## src/rtl/fir_decim3.sv

```systemverilog
// fir_decim3: NR_STAGES-tap FIR filter with decimation by DECIM.
// Samples shift into a delay line. After every DECIM-th accepted sample a
// serial multiply-accumulate (MAC) pass runs over all taps. The rounded and
// saturated result is then presented on data_out for one strobe.
// Bit 0 of data_in, data_out and of each coefficient field is the MSB.
module fir_decim3 #(
    parameter int NR_STAGES = 32,
    parameter int DWIDTH    = 16,
    parameter int DDWIDTH   = 2 * DWIDTH,
    parameter int CWIDTH    = NR_STAGES * DWIDTH,
    parameter int DECIM     = 3
) (
    input  logic              clk,
    input  logic              rst,
    input  logic [0:CWIDTH-1] coeffs,
    input  logic              in_valid,
    output logic              in_ready,
    input  logic [0:DWIDTH-1] data_in,
    output logic              out_valid,
    output logic [0:DWIDTH-1] data_out
);

    // Six guard bits cover the sum of up to 64 full-scale products.
    localparam int AWIDTH = DDWIDTH + 6;
    localparam int IWIDTH = (NR_STAGES > 1) ? $clog2(NR_STAGES) : 1;
    localparam int PWIDTH = (DECIM > 1) ? $clog2(DECIM) : 1;

    localparam logic [IWIDTH-1:0] IDX_LAST   = IWIDTH'(NR_STAGES - 1);
    localparam logic [PWIDTH-1:0] PHASE_LAST = PWIDTH'(DECIM - 1);

    // Half an output LSB, plus the output rails, in accumulator scale.
    localparam logic signed [AWIDTH-1:0] RND     = AWIDTH'(1) << (DWIDTH - 2);
    localparam logic signed [AWIDTH-1:0] SAT_MAX = (AWIDTH'(1) << (DWIDTH - 1)) - AWIDTH'(1);
    localparam logic signed [AWIDTH-1:0] SAT_MIN = -(AWIDTH'(1) << (DWIDTH - 1));

    typedef enum logic [1:0] {IDLE, MAC, OUT} state_t;

    state_t                    state_q, state_d;
    logic [PWIDTH-1:0]         phase_q, phase_d;
    logic [IWIDTH-1:0]         idx_q, idx_d;
    logic signed [AWIDTH-1:0]  acc_q, acc_d;
    logic signed [DWIDTH-1:0]  delay_q [NR_STAGES];
    logic signed [DWIDTH-1:0]  delay_d [NR_STAGES];
    logic signed [DWIDTH-1:0]  dout_q, dout_d;
    logic                      valid_q, valid_d;
    logic                      ready_q, ready_d;

    logic signed [DWIDTH-1:0]  tap [NR_STAGES];
    logic signed [DWIDTH-1:0]  tap_sel;
    logic signed [DWIDTH-1:0]  smp_sel;
    logic signed [DDWIDTH-1:0] prod;
    logic signed [AWIDTH-1:0]  rnd_sh;
    logic                      accept;

    // Unpack the flat coefficient bus. Each field is MSB-first.
    generate
        for (genvar gi = 0; gi < NR_STAGES; gi++) begin : g_tap
            assign tap[gi] = coeffs[gi*DWIDTH +: DWIDTH];
        end
    endgenerate

    assign tap_sel = tap[idx_q];
    assign smp_sel = delay_q[idx_q];
    assign prod    = DDWIDTH'(tap_sel) * DDWIDTH'(smp_sel);
    assign rnd_sh  = (acc_q + RND) >>> (DWIDTH - 1);
    assign accept  = in_valid && ready_q;

    assign in_ready  = ready_q;
    assign out_valid = valid_q;
    assign data_out  = dout_q;

    // Next-state logic: delay line shift, phase count, MAC sequencing, output rounding.
    always_comb begin
        state_d = state_q;
        phase_d = phase_q;
        idx_d   = idx_q;
        acc_d   = acc_q;
        dout_d  = dout_q;
        valid_d = 1'b0;
        for (int k = 0; k < NR_STAGES; k++) begin
            delay_d[k] = delay_q[k];
        end

        case (state_q)
            IDLE: begin
                if (accept) begin
                    delay_d[0] = data_in;
                    for (int k = 1; k < NR_STAGES; k++) begin
                        delay_d[k] = delay_q[k-1];
                    end
                    if (phase_q == PHASE_LAST) begin
                        phase_d = '0;
                        state_d = MAC;
                        idx_d   = '0;
                        acc_d   = '0;
                    end else begin
                        phase_d = phase_q + PWIDTH'(1);
                    end
                end
            end
            MAC: begin
                acc_d = acc_q + AWIDTH'(prod);
                if (idx_q == IDX_LAST) begin
                    idx_d   = '0;
                    state_d = OUT;
                end else begin
                    idx_d = idx_q + IWIDTH'(1);
                end
            end
            OUT: begin
                if (rnd_sh > SAT_MAX) begin
                    dout_d = SAT_MAX[DWIDTH-1:0];
                end else if (rnd_sh < SAT_MIN) begin
                    dout_d = SAT_MIN[DWIDTH-1:0];
                end else begin
                    dout_d = rnd_sh[DWIDTH-1:0];
                end
                valid_d = 1'b1;
                state_d = IDLE;
            end
            default: begin
                state_d = IDLE;
            end
        endcase

        // in_ready is registered, so it stays low while rst is held.
        ready_d = (state_d == IDLE);
    end

    // State registers. Reset clears everything, which aborts any pending output.
    always_ff @(posedge clk or negedge rst) begin
        if (!rst) begin
            state_q <= IDLE;
            phase_q <= '0;
            idx_q   <= '0;
            acc_q   <= '0;
            dout_q  <= '0;
            valid_q <= 1'b0;
            ready_q <= 1'b0;
            for (int k = 0; k < NR_STAGES; k++) begin
                delay_q[k] <= '0;
            end
        end else begin
            state_q <= state_d;
            phase_q <= phase_d;
            idx_q   <= idx_d;
            acc_q   <= acc_d;
            dout_q  <= dout_d;
            valid_q <= valid_d;
            ready_q <= ready_d;
            for (int k = 0; k < NR_STAGES; k++) begin
                delay_q[k] <= delay_d[k];
            end
        end
    end

endmodule

```

## config.mk

```make
export PLATFORM = ihp-sg13g2
export DESIGN_NAME = fir_decim3
export DESIGN_NICKNAME = d
export VERILOG_FILES = /design/src/rtl/fir_decim3.sv
export SDC_FILE = /design/constraint.sdc
export NUM_CORES = 2
export LEC_CHECK = 0
export BUFFER_PORTS_ARGS = -buffer_cell sg13g2_buf_2
export CORE_ASPECT_RATIO = 1.2
export CORE_UTILIZATION = 60
export DETAILED_ROUTE_END_ITERATION = 7
export GPL_ROUTABILITY_DRIVEN = 0
export HOLD_SLACK_MARGIN = 0.02
export PLACE_DENSITY = 0.81
export REMOVE_ABC_BUFFERS = 1
export SKIP_CTS_REPAIR_TIMING = 1
export SYNTH_ARGS = -nofsm -noshare
export SYNTH_HDL_FRONTEND = slang
export SYNTH_SLANG_ARGS = --single-unit
```

## constraint.sdc

```tcl
create_clock -name clk -period 15.4 [get_ports clk]
set_clock_uncertainty 0.05 [all_clocks]
set_input_delay 3.08 -clock clk [delete_from_list [all_inputs] [get_ports clk]]
set_output_delay 3.08 -clock clk [all_outputs]
set_load 0.01 [all_outputs]
```

==> impl_metrics.env <==
export IMPL_htree_levels=4
export IMPL_hold_class="reg -> reg"
export IMPL_seq_area_frac_synth_pct=30.3
export IMPL_fp_dieH_microns=467
export IMPL_arrival_ns=10.28
export IMPL_multiInputGateArea_sq_um=55900
export IMPL_worstMarginPinSlew_ns=1.42
export IMPL_cts_made_buffers=90
export IMPL_crit_type="in -> reg"
export IMPL_detail_route_antenna_nets=0
export IMPL_status="complete, but fails checks"
export IMPL_violations="fanout limit"
export IMPL_grt_pass1_wl_microns=351000
export IMPL_n_antenna_cell=0
export IMPL_grt_util_metal2_pct=39.6
export IMPL_finalMaxSlewViolations=0
export IMPL_drc=0
export IMPL_cts_tree="built"
export IMPL_tap_cells=0
export IMPL_yosysTopAreaCellShare_pct=30.3
export IMPL_clk_latency_ns=0.37
export IMPL_cp_common_cell="a221oi_1"
export IMPL_rows=113
export IMPL_syn_inst=5839
export IMPL_vias_per_cell=7.60
export IMPL_grt_usage_pct=16.6
export IMPL_finalHoldViolations=0
export IMPL_fin_setup_tns_ns=0
export IMPL_clk_pin_slew_ns=0.02
export IMPL_overflow=0
export IMPL_cp_required_ns=15.56
export IMPL_synth_avg_cell_area_sq_um=16.0
export IMPL_wl_microns=245000
export IMPL_final_core_util_pct=63.9
export IMPL_ys_types=42
export IMPL_ys_flop_type="dfrbpq_1"
export IMPL_yosys_warnings=1
export IMPL_fmax_mhz=98.8
export IMPL_start_util_pct=60.7
export IMPL_yosys_area_top_type="dfrbpq_1"
export IMPL_die_w_microns=395
export IMPL_core_area_sq_um=154000
export IMPL_relSlewSlack_pct=43.4
export IMPL_ios=549
export IMPL_nets=6843
export IMPL_min_period_ns=10.12
export IMPL_rsz0062_at_grt="no"
export IMPL_syn_to_final_growth_pct=5.16
export IMPL_grt_pass1_vias=44745
export IMPL_syn_cell_area_sq_um=93200
export IMPL_slowest_delay_ns=1.11
export IMPL_wl_per_cell_microns=38.8
export IMPL_max_cap_violations=0
export IMPL_cts_root_buf="buf_16"
export IMPL_die_area_sq_um=184000
export IMPL_fillers=7305
export IMPL_setup_viol=0
export IMPL_dr_pass1_iters=5
export IMPL_clk_path_buf_depth=3
export IMPL_grtUsagemetal4_pct=2.52
export IMPL_drive_gt1_share_pct=11.0
export IMPL_drv_fanout=1
export IMPL_synthTopCellsByCount="773 x mux2_1, 577 x dfrbpq_1, 532 x nor2_1"
export IMPL_start_kind="input pin"
export IMPL_antenna_found_initial=3
export IMPL_route_vias_total=47999
export IMPL_grt_max_degree=17
export IMPL_grt_busiest_layer="Metal2"
export IMPL_endpoint_kind="register"
export IMPL_finalCritPeriodShare_pct=65.7
export IMPL_drt_initial_drc_count=4786
export IMPL_path_max_fanout=8
export IMPL_gr_usage_metal3_pct=24.8
export IMPL_dp_hpwl_microns=195000
export IMPL_crit_slowest_cell="nor4_1"
export IMPL_post_synth_top_count_cell="mux2_1"
export IMPL_ys_ff_latch=577
export IMPL_synth_area_leaders="dfrbpq_1 30%, mux2_1 15%, mux4_1 6.7%"
export IMPL_seq_area_sq_um=28300
export IMPL_clock_sinks=577
export IMPL_port_buffers=548
worst paths after layout:
path,from,end,slack [ns],depth (start not counted)
worst min register to register,data_out[7],data_out[7],0.23,2
min in group asynchronous,rst,acc_q[13],3.08,1
worst min-delay path,data_out[7],data_out[7],0.23,2
worst max-delay path,coeffs[152],acc_q[37],5.28,36
worst max register to register,idx_q[0],acc_q[37],5.99,39
max in group asynchronous,rst,delay_q[308],10.15,10
cell families after synthesis:
logic type | synth area share (%)
AOI/OAI and AO/OA | 12.4
muxes | 21.8
xor gates and xnor gates | 8.27
and+or+nand+nor | 17.5
DFF | 30.3
buffers and inverters | 9.74
cell type report:
type | count | area share, %
clock buffer | 98 | 4.53
timing repair buffer | 1096 | 9.13
inverter | 90 | 0.507
clock inverter | 1 | 0.00555
sequential | 577 | 28.8
multi-input combinational | 4457 | 57.0
critical path, delay by kind of cell:
kind            cells  cell delay [ns]
mux                 2             0.33
buf+inv             2             0.44
compound gates     19             3.48
simple gates       10             2.31
xor+xnor            3             0.58
metal layers:
metal / wire [microns] / vias to the layer above / part of all wire, %
Metal3: 101000 / 3192 / 41
Metal4: 26200 / 224 / 11
Metal5: 4210 / - / 1.7
Metal1: - / 22084 / -
Metal2: 113000 / 22499 / 46
sequential cells by signal (all words and copies together) (netlist names):
signal / cells
acc_q: 38
delay_q: 512
state_q: 2
in_ready: 1
idx_q: 5
data_out: 16
phase_q: 2
out_valid: 1
through the flow:
| step | instances | setup WS, ns | hold slack [ns] | area, sq um |
|---|---|---|---|---|
| final | 6319 | 5.28 | 0.227 | 98100 |
| after global routing | 6319 | 4.84 | 0.198 | 98100 |
| after CTS | 6319 | 5.45 | 0.232 | 98100 |
| after detailed placement | 6220 | 5.05 | 0.225 | 93600 |
| after global placement | 6220 | 5.13 | 0.220 | 93600 |
| after floorplan | 5124 | -2.65 | 0.213 | 84700 |
cells in the final DEF, fill, tap and decap left out, drive strengths merged:
cell / count
dfrbpq: 577
nand3: 157
a22oi: 121
buf: 1194
mux2: 774
or4: 37
a21oi: 296
nor2: 540
nand2: 471
xnor2: 412
nand4: 66
or3: 58
and2: 106
or2: 59
nand2b: 85
nand3b: 20
mux4: 165
nor4: 54
o21ai: 451
nor3: 81
nor2b: 66
a21o: 124
and3: 54
a221oi: 127
inv: 91
xor2: 119
and4: 14
Power is not shown: default switching activity piles up to over one toggle a cycle in this logic, so the estimate is an artifact.
